<file path="config.mk">
export PLATFORM = asap7
export DESIGN_NAME = uart_rx_ctrl
export DESIGN_NICKNAME = d
export VERILOG_FILES = /design/src/rtl/uart_rx_pkg.sv /design/src/rtl/uart_rx_sync.sv /design/src/rtl/uart_rx_ctrl.sv
export SDC_FILE = /design/constraint.sdc
export NUM_CORES = 1
export LEC_CHECK = 0
export ABC_AREA = 1
export BUFFER_PORTS_ARGS = -buffer_cell BUFx2_ASAP7_75t_R
export CORE_UTILIZATION = 35
export CORNER = TC
export DETAILED_ROUTE_END_ITERATION = 6
export GPL_TIMING_DRIVEN = 0
export PLACE_DENSITY = 0.53
export SLEW_MARGIN = 20
export SYNTH_ARGS = -nofsm -noshare
export SYNTH_HDL_FRONTEND = slang
export SYNTH_SLANG_ARGS = --single-unit
</file>
<file path="constraint.sdc">
# times in ps, capacitances in fF
create_clock -name Bclkx16_ -period 470 [get_ports Bclkx16_]
set_clock_uncertainty 15 [all_clocks]
set_input_delay 47 -clock Bclkx16_ [delete_from_list [all_inputs] [get_ports Bclkx16_]]
set_output_delay 47 -clock Bclkx16_ [all_outputs]
set_load 1 [all_outputs]
</file>
<file path="src/rtl/uart_rx_pkg.sv">
// rtl/uart_rx_pkg.sv - shared state encoding and oversampling constants for the UART receiver
package uart_rx_pkg;

  typedef enum logic [2:0] {
    IDLE   = 3'd0,
    START  = 3'd1,
    DATA   = 3'd2,
    PARITY = 3'd3,
    STOP   = 3'd4
  } rx_state_t;

  localparam int OVERSAMPLE = 16;
  localparam int CNT_W      = $clog2(OVERSAMPLE);
  localparam int SAMPLE_LO  = 7;
  localparam int SAMPLE_HI  = 9;

endpackage

</file>
<file path="src/rtl/uart_rx_sync.sv">
// rtl/uart_rx_sync.sv - two-flop synchroniser for the serial line, resets to the idle-high level
module uart_rx_sync (
  input  logic clk,
  input  logic reset,
  input  logic clr,
  input  logic d,
  output logic q
);

  logic meta;

  always_ff @(posedge clk or negedge reset) begin
    if (!reset) begin
      meta <= 1'b1;
      q    <= 1'b1;
    end else if (!clr) begin
      meta <= 1'b1;
      q    <= 1'b1;
    end else begin
      meta <= d;
      q    <= meta;
    end
  end

endmodule

</file>
<file path="src/rtl/uart_rx_ctrl.sv">
// rtl/uart_rx_ctrl.sv - 16x oversampled UART receive controller with majority-vote bit sampling
module uart_rx_ctrl
  import uart_rx_pkg::*;
#(
  parameter int DATA_BITS  = 8,
  parameter int PARITY_EN  = 0,
  parameter int PARITY_ODD = 0
) (
  input  logic                 Bclkx16_,
  input  logic                 reset,
  input  logic                 rst,
  input  logic                 RxD,
  output logic [0:DATA_BITS-1] data,
  output logic                 Rx_done,
  output logic                 frame_err,
  output logic                 parity_err,
  output logic                 busy
);

  localparam int               IDX_W    = (DATA_BITS > 1) ? $clog2(DATA_BITS) : 1;
  localparam logic [CNT_W-1:0] CNT_LO   = CNT_W'(SAMPLE_LO);
  localparam logic [CNT_W-1:0] CNT_MID  = CNT_W'(SAMPLE_LO + 1);
  localparam logic [CNT_W-1:0] CNT_HI   = CNT_W'(SAMPLE_HI);
  localparam logic [CNT_W-1:0] CNT_WRAP = CNT_W'(OVERSAMPLE - 1);
  localparam logic [IDX_W-1:0] IDX_LAST = IDX_W'(DATA_BITS - 1);
  localparam logic             ODD      = (PARITY_ODD != 0);

  rx_state_t            state, state_d;
  logic [CNT_W-1:0]     cnt;
  logic [IDX_W-1:0]     idx;
  logic [0:DATA_BITS-1] shreg;
  logic                 rxs, s_lo, s_mid, par_bit, armed;
  logic                 vote, at_hi, wrap, par_mismatch;
  logic                 done, shift_en, par_en, idx_clr, idx_inc;

  uart_rx_sync u_sync (
    .clk   (Bclkx16_),
    .reset (reset),
    .clr   (rst),
    .d     (RxD),
    .q     (rxs)
  );

  // Two earlier samples are registered; the third is the live value at the decision count.
  assign vote  = (s_lo & s_mid) | (s_lo & rxs) | (s_mid & rxs);
  assign at_hi = (cnt == CNT_HI);
  assign wrap  = (cnt == CNT_WRAP);
  assign busy  = (state != IDLE);

  assign par_mismatch = (PARITY_EN != 0) ? ((^shreg) ^ par_bit ^ ODD) : 1'b0;

  always_ff @(posedge Bclkx16_ or negedge reset) begin
    if (!reset)    state <= IDLE;
    else if (!rst) state <= IDLE;
    else           state <= state_d;
  end

  always_comb begin
    state_d  = state;
    done     = 1'b0;
    shift_en = 1'b0;
    par_en   = 1'b0;
    idx_clr  = 1'b0;
    idx_inc  = 1'b0;
    case (state)
      IDLE: begin
        if (armed && !rxs) state_d = START;
      end
      START: begin
        if (at_hi && vote) begin
          state_d = IDLE;
        end else if (wrap) begin
          state_d = DATA;
          idx_clr = 1'b1;
        end
      end
      DATA: begin
        shift_en = at_hi;
        if (wrap) begin
          if (idx == IDX_LAST) state_d = (PARITY_EN != 0) ? PARITY : STOP;
          else                 idx_inc = 1'b1;
        end
      end
      PARITY: begin
        par_en = at_hi;
        if (wrap) state_d = STOP;
      end
      STOP: begin
        // Returning half a bit early leaves room to catch a back-to-back start edge.
        if (at_hi) begin
          state_d = IDLE;
          done    = 1'b1;
        end
      end
      default: state_d = IDLE;
    endcase
  end

  always_ff @(posedge Bclkx16_ or negedge reset) begin
    if (!reset) begin
      cnt        <= '0;
      idx        <= '0;
      shreg      <= '0;
      s_lo       <= 1'b1;
      s_mid      <= 1'b1;
      par_bit    <= 1'b0;
      armed      <= 1'b1;
      data       <= '0;
      Rx_done    <= 1'b0;
      frame_err  <= 1'b0;
      parity_err <= 1'b0;
    end else if (!rst) begin
      cnt        <= '0;
      idx        <= '0;
      shreg      <= '0;
      s_lo       <= 1'b1;
      s_mid      <= 1'b1;
      par_bit    <= 1'b0;
      armed      <= 1'b1;
      data       <= '0;
      Rx_done    <= 1'b0;
      frame_err  <= 1'b0;
      parity_err <= 1'b0;
    end else begin
      cnt <= (state == IDLE || state_d == IDLE) ? '0 : cnt + 1'b1;
      if (cnt == CNT_LO)  s_lo  <= rxs;
      if (cnt == CNT_MID) s_mid <= rxs;
      if (idx_clr)      idx <= '0;
      else if (idx_inc) idx <= idx + 1'b1;
      if (shift_en) shreg[idx] <= vote;
      if (par_en)   par_bit    <= vote;
      Rx_done <= done;
      if (done) begin
        data       <= shreg;
        frame_err  <= ~vote;
        parity_err <= par_mismatch;
      end
      // A break holds off new starts until the line has been seen idle again.
      if (done && !vote)            armed <= 1'b0;
      else if (state == IDLE && rxs) armed <= 1'b1;
    end
  end

endmodule

</file>
# Word-level counts from Yosys, hierarchy flattened
# Cells that the tools add are included.
[totals]
out_inout_bits = 12
ff_bits = 34
word_cells = 94
input_bits = 4
[classes]
n_eq_ne = 15
n_lt_le_gt_ge = 2
addsub = 2
muxes = 44
bitwise_logic = 7
reduce_logical = 11
[op_table]
columns = ["op", "n"]
rows = [
  ["3-bit two-way mux", 11],
  ["8-bit two-way mux", 4],
  ["1-bit two-way mux", 24],
  ["3-bit one-hot mux with 5 select lines", 1],
  ["4-bit equality test (second input constant)", 3],
  ["8-bit bitwise mux", 1],
  ["4-bit two-way mux", 2],
  ["2-bit by 1-bit != test with 1-bit output (second input constant)", 4],
  ["3-bit by 2-bit equality test with 1-bit output (second input constant)", 2],
  ["3-bit equality test (second input constant)", 2],
  ["3-bit zero test", 2],
  ["3-bit by 1-bit != test with 1-bit output (second input constant)", 2],
  ["1-bit logical AND", 5],
  ["4-bit by 1-bit adder with 4-bit output (second input constant)", 1],
  ["4-bit by 3-bit equality test with 1-bit output (second input constant)", 1],
  ["4-bit >= comparator (second input constant)", 1],
  ["4-bit by 1-bit < comparator with 1-bit output (second input constant)", 1],
  ["3-bit inverter with 4-bit output", 1],
  ["3-bit by 1-bit adder with 3-bit output (second input constant)", 1],
  ["1-bit bitwise AND", 3],
  ["1-bit demux with 3-bit select", 1],
  ["3-bit by 1-bit equality test with 1-bit output (second input constant)", 1],
  ["3-bit nonzero test", 1],
  ["1-bit zero test", 2],
  ["other kinds (3)", 4],
]

# Depth between registers and ports, before layout
# Gate-level depths: netlist of the first run.
[logic_depth]
word_depth = 10
mapped_depth = 8
mapped_depth_nobuf = 8

# Cells and area by module
# From an unflattened synthesis of the first run, not the netlist that was laid out.
[unflattened]
cells_unflattened = 182
hier_area_um2 = 26.608
[modules_own_cells]
columns = ["module", "n_inst", "area_each_um2", "cells_each", "seq_area_each_um2"]
rows = [
  ["uart_rx_ctrl", 1, 25.413, 175, 11.751],
  ["uart_rx_sync", 1, 1.196, 7, 0.758],
]

# Worst setup path before layout of the first run
# Ideal clock, no wire load.
[synth_timing]
path_type = "reg-to-reg"
from = "reg cnt[1]"
to = "reg cnt[0]"
setup_slack_ps = 207.7
setup_time_ps = 24.5
period_less_slack_ps = 262.3
n_path_buf = 0
arrival_time_ps = 222.8
stages_incl_launch_ff = 9
required_time_ps = 430.5
cell_sequence = "DFFASRHQNx1 -> NOR2x2 -> NAND2x2 -> NOR2x2 -> AOI21x1 -> OAI21x1 -> NAND2x1 -> OAI21x1 -> NOR2x1"
[synth_between]
elab_chain_cells = 8
word_cells_on_any_way = 13
cone_classes = "2 x eq/ne; 8 x mux; 3 x reduce/logical"
[synth_lines]
columns = ["element", "line_no", "text"]
rows = [
  ["start, declared", "uart_rx_ctrl.sv:29", "logic [CNT_W-1:0] cnt;"],
  ["start signal, assigned", "uart_rx_ctrl.sv:125", "cnt <= (state == IDLE || state_d == IDLE) ? '0 : cnt + 1'b1;"],
  ["4-bit equality test, on equally long branches", "uart_rx_ctrl.sv:47, uart_rx_ctrl.sv:46", ""],
  ["3-bit two-way mux or 1-bit logical AND (tied branches)", "uart_rx_ctrl.sv:72, uart_rx_ctrl.sv:70", ""],
  ["3-bit two-way mux", "uart_rx_ctrl.sv:70", "if (at_hi && vote) begin"],
  ["3-bit one-hot mux with 5 select lines (*)", "uart_rx_ctrl.sv:65", "case (state)"],
  ["3-bit zero test (*)", "uart_rx_ctrl.sv:125", ""],
  ["1-bit logical OR (*)", "uart_rx_ctrl.sv:125", ""],
  ["4-bit two-way mux (*)", "uart_rx_ctrl.sv:125", ""],
  ["4-bit two-way mux (*)", "uart_rx_ctrl.sv:112", "end else if (!rst) begin"],
]
# Every way passes the cells marked *; elsewhere a longest branch is shown, timed or not.
# A chain may end at the register's enable or synchronous reset.

# Worst setup path in the final report of the first run
[layout_timing]
from = "reg state[1]"
to = "out busy"
[layout_between]
elab_chain_cells = 1
[layout_lines]
columns = ["element", "line_no", "text"]
rows = [
  ["start, declared", "uart_rx_ctrl.sv:28", "rx_state_t state, state_d;"],
  ["start signal, assigned", "uart_rx_ctrl.sv:55", "else state <= state_d;"],
  ["3-bit nonzero test", "uart_rx_ctrl.sv:48", "assign busy = (state != IDLE);"],
  ["end, declared", "uart_rx_ctrl.sv:17", "output logic busy"],
]
# No other way between the ends.

==> impl_metrics.json, run 1 <==
{
  "status": "completed",
  "drt_iter0_markers": 28,
  "place_congestion": 0.511,
  "finalHoldViolations": 0,
  "synth_common_cells": "33 x DFFASRHQNx1, 28 x INVx1, 25 x NOR2x1",
  "setup_violations": 0,
  "wire_per_inst_um": 1.36,
  "setup_tns_ps": 0,
  "path_class": "reg -> out",
  "slew_headroom_pct": 49.5,
  "grt_max_degree": 34,
  "clock-root-buffer": "BUFx2",
  "cts_resized": 0,
  "portBuffers": 13,
  "start_util_pct": 35.9,
  "cts_made_buffers": 5,
  "ir_drop_v": 0.00100,
  "dp_hpwl_um": 309,
  "critPathMaxFanout": 4,
  "slew_violations": 0,
  "fin_nets": 245,
  "postCtsSetupRepairBufs": 0,
  "dr.pass1.iters": 2,
  "synth_area_leader_cell": "DFFASRHQNx1",
  "io_pins": 16,
  "p_leak_nw": 22.4,
  "clock_sinks": 33,
  "postSynthCellCount": 187,
  "die-width_um": 10.8,
  "drive_gt1_share_pct": 26.4,
  "routed_wl_um": 417,
  "cp.arrival_ps": 225,
  "clock_latency_ps": 52,
  "avgSynthCellArea_um2": 0.145,
  "fmax_mhz": 3480,
  "critPathLaunchType": "register",
  "rsz0062_at_grt": "false",
  "seq_area_frac_synth_pct": 46.1,
  "crit_slowest_cell": "DFFASRHQNx1",
  "drc_errors": 0,
  "synth_ff_type": "DFFASRHQNx1",
  "die_h_um": 10.8,
  "synth_top_area_share_pct": 46.1,
  "cts_tree": "done",
  "nFillCells": 405,
  "period_minus_slack_ps": 287,
  "drv_cap": 0,
  "diodes": 0,
  "yosysWarnings": 1,
  "track_usage_pct": 4.84,
  "clockBufferDepth": 2,
  "synth_seq_cells": 33,
  "slowest_delay_ps": 86,
  "ant_nets": 0,
  "p_per_area_mw_per_mm2": 3450,
  "crit_chain": "NAND2x2 -> NOR2x2 -> INVx1 -> BUFx2",
  "core-area_um2": 75.6,
  "vias": 1606,
  "worst_ep_required_time_ps": 408,
  "critPathCaptureType": "output port",
  "grt_overflow_total": 0,
  "synth_cell_types": 30,
  "postCtsHoldBufs": 1,
  "grt_pass1_vias": 1452,
  "vias_per_cell": 5.25,
  "dieArea_um2": 117,
  "grt_pass1_wl_um": 691,
  "hold_path_class": "in -> async",
  "synthTopCellsByArea": "DFFASRHQNx1 46%, NOR2x1 8.1%, OAI22x1 4.8%",
  "htree_levels": 2,
  "worst_pin_slew_ps": 162,
  "async_flop_share_pct": 100,
  "netlist_area_um2": 27.1,
  "area_growth_pct": 18.6,
  "num_rows": 32,
  "cts.clk_slew.worst_paths_ps": 31,
  "synth_most_common_cell": "DFFASRHQNx1",
  "timing.hold.ws_ps": 2.11,
  "period_share_pct": 61.1
}
registers in the layout, summed over array words and instances, names as in the netlist:
signal and cells:
Rx_done 1, armed 1, cnt 4, data 8, frame_err 1, idx 3
s_lo 1, s_mid 1, shreg 8, state 3, u_sync.meta 1, u_sync.q 1
report_power, final:
part / leakage (nW) / switching, mW / internal [mW]
sequential: 4.93 / 0.000665 / 0.0489
combinational: 16.8 / 0.00895 / 0.00294
clock: 0.725 / 0.0286 / 0.0209
total: 22.4 / 0.0382 / 0.0727
cell usage in the layout, fill, tap and decap left out, types with 2 or more instances in the layout:
cell,Yosys,final
BUFx2,3,24
DFFASRHQNx1,33,33
AOI22x1,3,3
AND2x2,5,5
TIEHIx1,1,33
OR3x1,3,3
XOR2x2,2,2
NAND2x1,10,10
NOR2x2,5,5
AO21x1,4,4
NOR2x1,25,25
NAND2x2,7,7
OAI21x1,8,8
INVx3,2,3
INVx1,28,28
OA21x2,8,8
OR2x2,2,2
AND3x1,11,11
AOI21x1,6,6
OAI22x1,9,9
NAND3x1,3,3
kinds of logic after synthesis:
| group | synth area share, % |
|---|---|
| simple gates | 27.8 |
| xor+xnor | 1.77 |
| buf+inv | 7.25 |
| compound gates | 16.8 |
| flops | 46.1 |
| other cells | 0.322 |
final cells by class:
class,instances,area [um^2],share of cell area [%]
multi-input cells,115,12.6,39.1
flip-flops and latches,33,12.5,38.9
well taps,64,1.87,5.80
inverters,32,1.52,4.71
tie cells,34,1.49,4.62
repair buffers,15,1.09,3.40
clock buffers,7,0.612,1.90
plain buffers,5,0.452,1.40
clock inverters,1,0.0729,0.227
worst paths after layout:
kind	cells after the start	endpoint	startpoint	slack, ps
max	4	busy	state[1]$_DFF_PN0_	183
max in group asynchronous	1	armed$_DFFE_PN1P_	reset	362
min	1	cnt[2]$_DFF_PN0_	reset	2
min in group Bclkx16_	3	u_sync.meta$_DFF_PN1_	RxD	14
max reg2reg	8	cnt[3]$_DFF_PN0_	cnt[1]$_DFF_PN0_	188
min reg2reg	1	u_sync.q$_DFF_PN1_	u_sync.meta$_DFF_PN1_	32
layer usage:
metal | wire, um | share of wire [%] | vias up | GRT usage (%)
M7 | 0 | 0 | - | 0
M6 | 0 | 0 | 0 | 0
M5 | 15 | 3.6 | 0 | 2.19
M4 | 21 | 5.0 | 15 | 1.78
M3 | 190 | 46 | 37 | 8.79
M2 | 190 | 46 | 890 | 11.2
M1 | - | - | 664 | -
per-stage QoR:
step / utilization, % / worst slack, ps / area [um^2] / power, mW / std cells
2_1_floorplan: - / 208 / 28.5 / 0.0601 / 219
3_3_place_gp: 41.5 / 191 / 31.3 / 0.0631 / 296
3_5_place_dp: 41.5 / 190 / 31.3 / 0.0630 / 296
4_1_cts: 42.5 / 180 / 32.1 / 0.112 / 305
5_1_grt: 42.6 / 173 / 32.2 / 0.116 / 306
6_report: 42.6 / 183 / 32.2 / 0.111 / 306
critical path, delay by kind of cell, from the launching register on:
kind | cells | cell delay (ps)
simple gates | 2 | 54
flops | 1 | 86
buf+inv | 2 | 32
Note: power is estimated with default switching activity, not from simulation.
==> inputs of run 2 (changes only) <==
ABC_AREA = 0   (was 1)
clock period = 270 ps   (was 470 ps; I/O delays follow)
==> run 2 against run 1 <==
Against the previous run: the flow now finishes with violations (hold timing, setup timing); combinational power grew 64%; area after synthesis down 7.1%; register-to-register slack worse by 200 ps; first-iteration DRC count up 150%; global-route usage increased by 0.34 points; hold slack lost 5.2 ps; via count increased by 7.8%; clock-buffer cell count up 1; core utilization up 2.5 points; critical path type is now reg -> reg; largest cell class is now registers; largest power group is now the clock network.
==> impl_metrics.json, run 2 <==
{
  "num_rows": 31,
  "cts_made_buffers": 5,
  "grt_max_degree": 34,
  "dp_slack_ps": -26.7,
  "violations": "hold timing, setup timing",
  "synth_ff_type": "DFFASRHQNx1",
  "timing.hold.ws_ps": -3.10,
  "drc_errors": 0,
  "grt_pass1_wl_um": 734,
  "crit_start": "cnt[0]$_DFF_PN0_",
  "area_growth_pct": 26.2,
  "cts_tree": "done",
  "synth_common_cells": "33 x DFFASRHQNx1, 25 x INVx1, 14 x NAND2x1",
  "avgSynthCellArea_um2": 0.155,
  "dieArea_um2": 110,
  "portBuffers": 14,
  "io_pins": 16,
  "seq_area_frac_synth_pct": 49.7,
  "mostFrequentLayoutCells": "33 x DFFASRHQNx1, 33 x TIEHIx1, 30 x BUFx2",
  "place_congestion": 0.519,
  "setup_violations": 11,
  "clock_latency_ps": 51,
  "netlist_area_um2": 25.2,
  "ir_drop_v": 0.00276,
  "slew_headroom_pct": 49.6,
  "start_util_pct": 35.7,
  "status": "complete, but fails checks",
  "routed_wl_um": 446,
  "p_per_area_mw_per_mm2": 6490,
  "vias": 1731,
  "wire_per_inst_um": 1.52,
  "r2r-end": "idx[1]$_DFFE_PN0P_",
  "synth_top_area_share_pct": 49.7,
  "fin_nets": 235,
  "slowest_delay_ps": 65,
  "worstRegToRegCells": 6,
  "drv_cap": 0,
  "p_leak_nw": 23.3,
  "hold_path_class": "in -> async",
  "utilization_pct": 45.1,
  "dp_hpwl_um": 306,
  "worst_pin_slew_ps": 161,
  "clock_sinks": 33,
  "period_minus_slack_ps": 285,
  "wl_m3_um": 226,
  "cp.arrival_ps": 303,
  "grt_overflow_total": 0,
  "synth_seq_cells": 33,
  "synth_cell_types": 36,
  "track_usage_pct": 5.18,
  "synthTopCellsByArea": "DFFASRHQNx1 50%, OAI22x1 5.2%, NAND2x1 4.9%",
  "worst_ep_required_time_ps": 288,
  "path_class": "reg -> reg",
  "die_h_um": 10.5,
  "crit_slowest_cell": "DFFASRHQNx1",
  "critPathCaptureType": "register",
  "die-width_um": 10.5,
  "postSynthCellCount": 163,
  "ant_nets": 0,
  "drive_gt1_share_pct": 34.9,
  "grt_pass1_vias": 1566,
  "vias_per_cell": 5.89,
  "top_layer_used": "M5",
  "setup_slack_ps": -14.5,
  "rsz0062_at_grt": "true",
  "m2_length_um": 184,
  "synth_area_leader_cell": "DFFASRHQNx1",
  "reg_top3": "data: 8 flops, shreg: 8 flops, cnt: 4 flops",
  "htree_levels": 2,
  "cts.clk_slew.worst_paths_ps": 31,
  "crit_chain": "BUFx6f -> OR4x2 -> OR5x1 -> NOR2x1 -> XNOR2x2 -> NOR2x2",
  "finalHoldViolations": 7,
  "diodes": 0,
  "yosysWarnings": 1,
  "async_flop_share_pct": 100,
  "critPathLaunchType": "register",
  "core-area_um2": 70.5,
  "synth_most_common_cell": "DFFASRHQNx1",
  "clock-root-buffer": "BUFx2",
  "fmax_mhz": 3510,
  "critPathMaxFanout": 5,
  "slew_violations": 0,
  "dr.pass1.iters": 2,
  "r2r_slack_ps": -15,
  "r2r_start": "cnt[0]$_DFF_PN0_",
  "period_share_pct": 105,
  "clockBufferDepth": 2,
  "wl_m4_um": 23,
  "drt_iter0_markers": 69
}
[run 2: changes by cell type after synthesis, sizes merged, moves of 7 or more]
cell	change
OR5	+7
AND3	-9
NOR2	-26
OA21	-7
OA211	+8
[run 2: worst max-delay path, delay by kind of cell, from the launching register on]
kind,cells,cell delay [ps]
AND/OR/NAND/NOR,4,123
buffers and inverters,1,23
flip-flops,1,65
XOR/XNOR,1,40
[run 2: where the power goes]
part	leakage, nW	switching, mW	internal [mW]
clock	1.02	0.0485	0.0533
sequential	4.95	0.000263	0.0849
combinational	17.4	0.0132	0.00628
[run 2: routing by layer]
metal	vias up	GRT usage, %
M5	0	1.45
M7	-	0
M6	0	0
M3	49	10.3
M4	11	1.98
M1	672	-
M2	999	11.6
[run 2: what timing repair did]
action,4_1_cts,5_1_grt
hold endpoints to repair,30,0
setup buffers,10,1
hold buffers,5,0
setup endpoints to repair,26,16
pin swaps,6,6
resized for setup,5,3
[run 2: logic make-up after synthesis]
logic type	after synthesis	synth area share, %
and+or+nand+nor	52	20.7
buffers and inverters	37	8.39
AOI/OAI and AO/OA	34	18.0
DFF	33	49.7
xor gates and xnor gates	3	1.91
adders and majority gates	2	1.04
other	2	0.347
[run 2: worst max path at each step]
| stage | end | slack [ps] | cells past startpoint |
|---|---|---|---|
| final | idx[1]$_DFFE_PN0P_ | -15 | 6 |
| after detailed placement | idx[1]$_DFFE_PN0P_ | -27 | 6 |
| after global routing | idx[1]$_DFFE_PN0P_ | -20 | 6 |
| after CTS | idx[1]$_DFFE_PN0P_ | -25 | 6 |
| after global placement | idx[1]$_DFFE_PN0P_ | -27 | 5 |
| after floorplan | idx[1]$_DFFE_PN0P_ | -17 | 6 |
[run 2: metrics by stage]
stage | std cells | total power, mW | setup TNS [ps] | area, um^2
floorplan | 195 | 0.101 | -58.5 | 26.6
global placement | 271 | 0.106 | -369 | 29.4
detailed placement | 271 | 0.106 | -372 | 29.4
CTS | 294 | 0.209 | -152 | 31.7
global route | 294 | 0.215 | -195 | 31.8
finish | 294 | 0.206 | -117 | 31.8
[run 2: cell type report]
class	count	area (um^2)
timing repair buffer	30	2.35
sequential	33	12.5
buffer	10	0.919
inverter	26	1.17
tie	34	1.49
fill	381	38.7
multi-input combinational	91	10.7
clock buffer	8	0.846
tap	62	1.81
==> inputs of run 3 (changes only) <==
CAP_MARGIN = 20   (was not set)
PLACE_DENSITY = 0.54   (was 0.53)
SYNTH_HIERARCHICAL = 1   (was not set)
SYNTH_MINIMUM_KEEP_SIZE = 0   (was not set)
==> run 3 against run 2 <==
Against the previous run: clock power barely moved; largest power group unchanged; critical path type unchanged; via count fell by 2.5%; flip-flop and latch count did not move; largest cell class unchanged; non-clock buffer count fell by 1; power rose by 0.19%; the run ends with setup timing unresolved; critical endpoint is now shreg[2]$_DFFE_PN0P_; clock-buffer cell count did not move; global-route usage rose by 0.067 points; wire length fell by 0.67%; area after synthesis fell by 2.4%.
==> impl_metrics.json, run 3 <==
{
  "crit_chain": "INVx1 -> OR4x1 -> BUFx6f -> OR5x1 -> NAND2x1 -> OA211x2",
  "synth_common_cells": "33 x DFFASRHQNx1, 26 x INVx1, 13 x NAND2x1",
  "power.internal_uw": 145,
  "synth_area_leader_cell": "DFFASRHQNx1",
  "drive_gt1_share_pct": 35.2,
  "synth_most_common_cell": "DFFASRHQNx1",
  "pwr-share-comb_pct": 9.6,
  "netlist_area_um2": 24.6,
  "slowest_delay_ps": 78,
  "ir_drop_v": 0.00130,
  "vias_per_cell": 5.76,
  "min_from": "RxD",
  "die-width_um": 10.4,
  "path_class": "reg -> reg",
  "violations": "setup timing",
  "r2r-end": "shreg[2]$_DFFE_PN0P_",
  "critPathLaunchType": "register",
  "yosysWarnings": 33,
  "slew_violations": 0,
  "path_depth": 6,
  "worst_ep_required_time_ps": 288,
  "postSynthCellCount": 162,
  "critPathTopFamily": "simple AND/OR/NAND/NOR gates",
  "dr.pass1.iters": 3,
  "cts_tree": "done",
  "die_h_um": 10.4,
  "min_path_cells": 5,
  "clock-root-buffer": "BUFx2",
  "fmax_mhz": 3490,
  "routed_wl_um": 443,
  "grt_max_degree": 32,
  "fin_nets": 236,
  "synth_top_area_share_pct": 50.9,
  "portBuffers": 14,
  "pwr-share-seq_pct": 41.2,
  "ant_nets": 0,
  "sw_frac_of_total_pct": 30.1,
  "wire_per_inst_um": 1.51,
  "crit_slowest_cell": "DFFASRHQNx1",
  "dp_slack_ps": -31.1,
  "synth_seq_cells": 33,
  "grt_overflow_total": 0,
  "p_per_area_mw_per_mm2": 6620,
  "seq_area_frac_synth_pct": 50.9,
  "rsz0062_at_grt": "true",
  "utilization_pct": 46.4,
  "grt_pass1_wl_um": 734,
  "area_growth_pct": 27.1,
  "setup_violations": 14,
  "cp.arrival_ps": 305,
  "clock_sinks": 33,
  "core-area_um2": 67.4,
  "crit_buf_inv": 2,
  "hold_path_class": "in -> reg",
  "place_congestion": 0.503,
  "dieArea_um2": 108,
  "critPathCaptureType": "register",
  "async_flop_share_pct": 100,
  "final_cell_area_um2": 31.3,
  "place_area_um2": 28.7,
  "diodes": 0,
  "avgSynthCellArea_um2": 0.152,
  "clockPowerShare_pct": 49.2,
  "htree_levels": 2,
  "worstHoldEndpoint": "u_sync/meta$_DFF_PN1_",
  "status": "complete, but fails checks",
  "r2r_start": "cnt[2]$_DFF_PN0_",
  "cts_made_buffers": 5,
  "period_minus_slack_ps": 286,
  "reg_top3": "data: 8 flops, shreg: 8 flops, cnt: 4 flops",
  "finalHoldViolations": 0,
  "synth_ff_type": "DFFASRHQNx1",
  "num_rows": 30,
  "synth_cell_types": 34,
  "track_usage_pct": 5.25,
  "clock_latency_ps": 51,
  "r2r_slack_ps": -16,
  "vias": 1687,
  "io_pins": 16,
  "grt_pass1_vias": 1569,
  "worstRegToRegCells": 6,
  "drc_errors": 0,
  "synthTopCellsByArea": "DFFASRHQNx1 51%, OAI22x1 5.3%, INVx1 4.6%",
  "slew_headroom_pct": 55.1,
  "drv_cap": 0,
  "setup_slack_ps": -16.4,
  "start_util_pct": 36.5,
  "dp_hpwl_um": 295,
  "p_leak_nw": 22.8,
  "critPathMaxFanout": 10,
  "drt_iter0_markers": 37,
  "cts.clk_slew.worst_paths_ps": 30,
  "clockBufferDepth": 2,
  "mostFrequentLayoutCells": "33 x DFFASRHQNx1, 33 x TIEHIx1, 32 x BUFx2",
  "worst_pin_slew_ps": 144,
  "period_share_pct": 106,
  "power.net_switching_uw": 62.2
}
## run 3: cell count changes after synthesis, moves of 2 or more
cell / previous run / this run
OR4x1: 2 / 4
BUFx2: 8 / 5
OR3x1: 7 / 5
NAND2x2: 1 / 3
## run 3: cell type report
type	count	area, um^2
Buffer	6	0.554
Clock buffer	8	0.846
Fill cell	366	36.1
Inverter	28	1.28
Multi-Input combinational cell	91	10.3
Sequential cell	33	12.5
Tap cell	60	1.75
Tie cell	34	1.49
Timing Repair Buffer	33	2.57
## run 3: through the flow
step	setup TNS, ps	hold slack [ps]	std cells	power [mW]
after floorplan	-34.5	-14.7	193	0.100
after global placement	-313	29.6	267	0.106
after detailed placement	-292	29.8	267	0.105
after CTS	-102	3.69	294	0.209
after global routing	-206	4.51	293	0.214
final	-124	6.83	293	0.207
## run 3: per-layer routing
layer  track usage (%)  wire [um]
M7                   0          0
M3                10.3        225
M6                   0          0
M4                1.79         23
M2                12.2        187
M5                1.32          6
## run 3: worst reg2reg max path, delay by kind of cell (launching register included)
| family | cells | stage delay [ps] |
|---|---|---|
| AND/OR/NAND/NOR | 3 | 105 |
| AO/OA/AOI/OAI | 1 | 28 |
| flip-flops | 1 | 78 |
| buffers and inverters | 2 | 44 |
## run 3: what timing repair did
item                                    CTS  global route
hold endpoints to repair                 30             0
endpoints found under the setup margin   25            24
setup buffers                            11             0
hold buffers                              8             0
gates resized for setup                   1             2
pin swaps                                 3             6
## run 3: cells by family after synthesis
group | after synthesis | share of synthesized area (%)
compound gates | 33 | 16.5
buf+inv | 35 | 7.65
xor+xnor | 3 | 1.96
simple gates | 53 | 21.5
flops | 33 | 50.9
other cells | 3 | 0.533
fa+ha+maj | 2 | 1.07
## run 3: worst max path at each step
stage	startpoint	slack, ps	to
finish	cnt[2]$_DFF_PN0_	-16	shreg[2]$_DFFE_PN0P_
global route	cnt[1]$_DFF_PN0_	-22	shreg[2]$_DFFE_PN0P_
CTS	cnt[1]$_DFF_PN0_	-13	shreg[2]$_DFFE_PN0P_
detailed placement	cnt[0]$_DFF_PN0_	-31	cnt[2]$_DFF_PN0_
global placement	cnt[0]$_DFF_PN0_	-33	cnt[3]$_DFF_PN0_
floorplan	cnt[0]$_DFF_PN0_	-13	cnt[2]$_DFF_PN0_
## run 3: power by group through the flow
stage               sequential, mW  combinational [mW]  clock (mW)
floorplan                   0.0886              0.0114           0
global placement            0.0887              0.0169           0
detailed placement          0.0887              0.0168           0
CTS                         0.0852              0.0200       0.104
global route                0.0852              0.0212       0.108
finish                      0.0853              0.0198       0.102
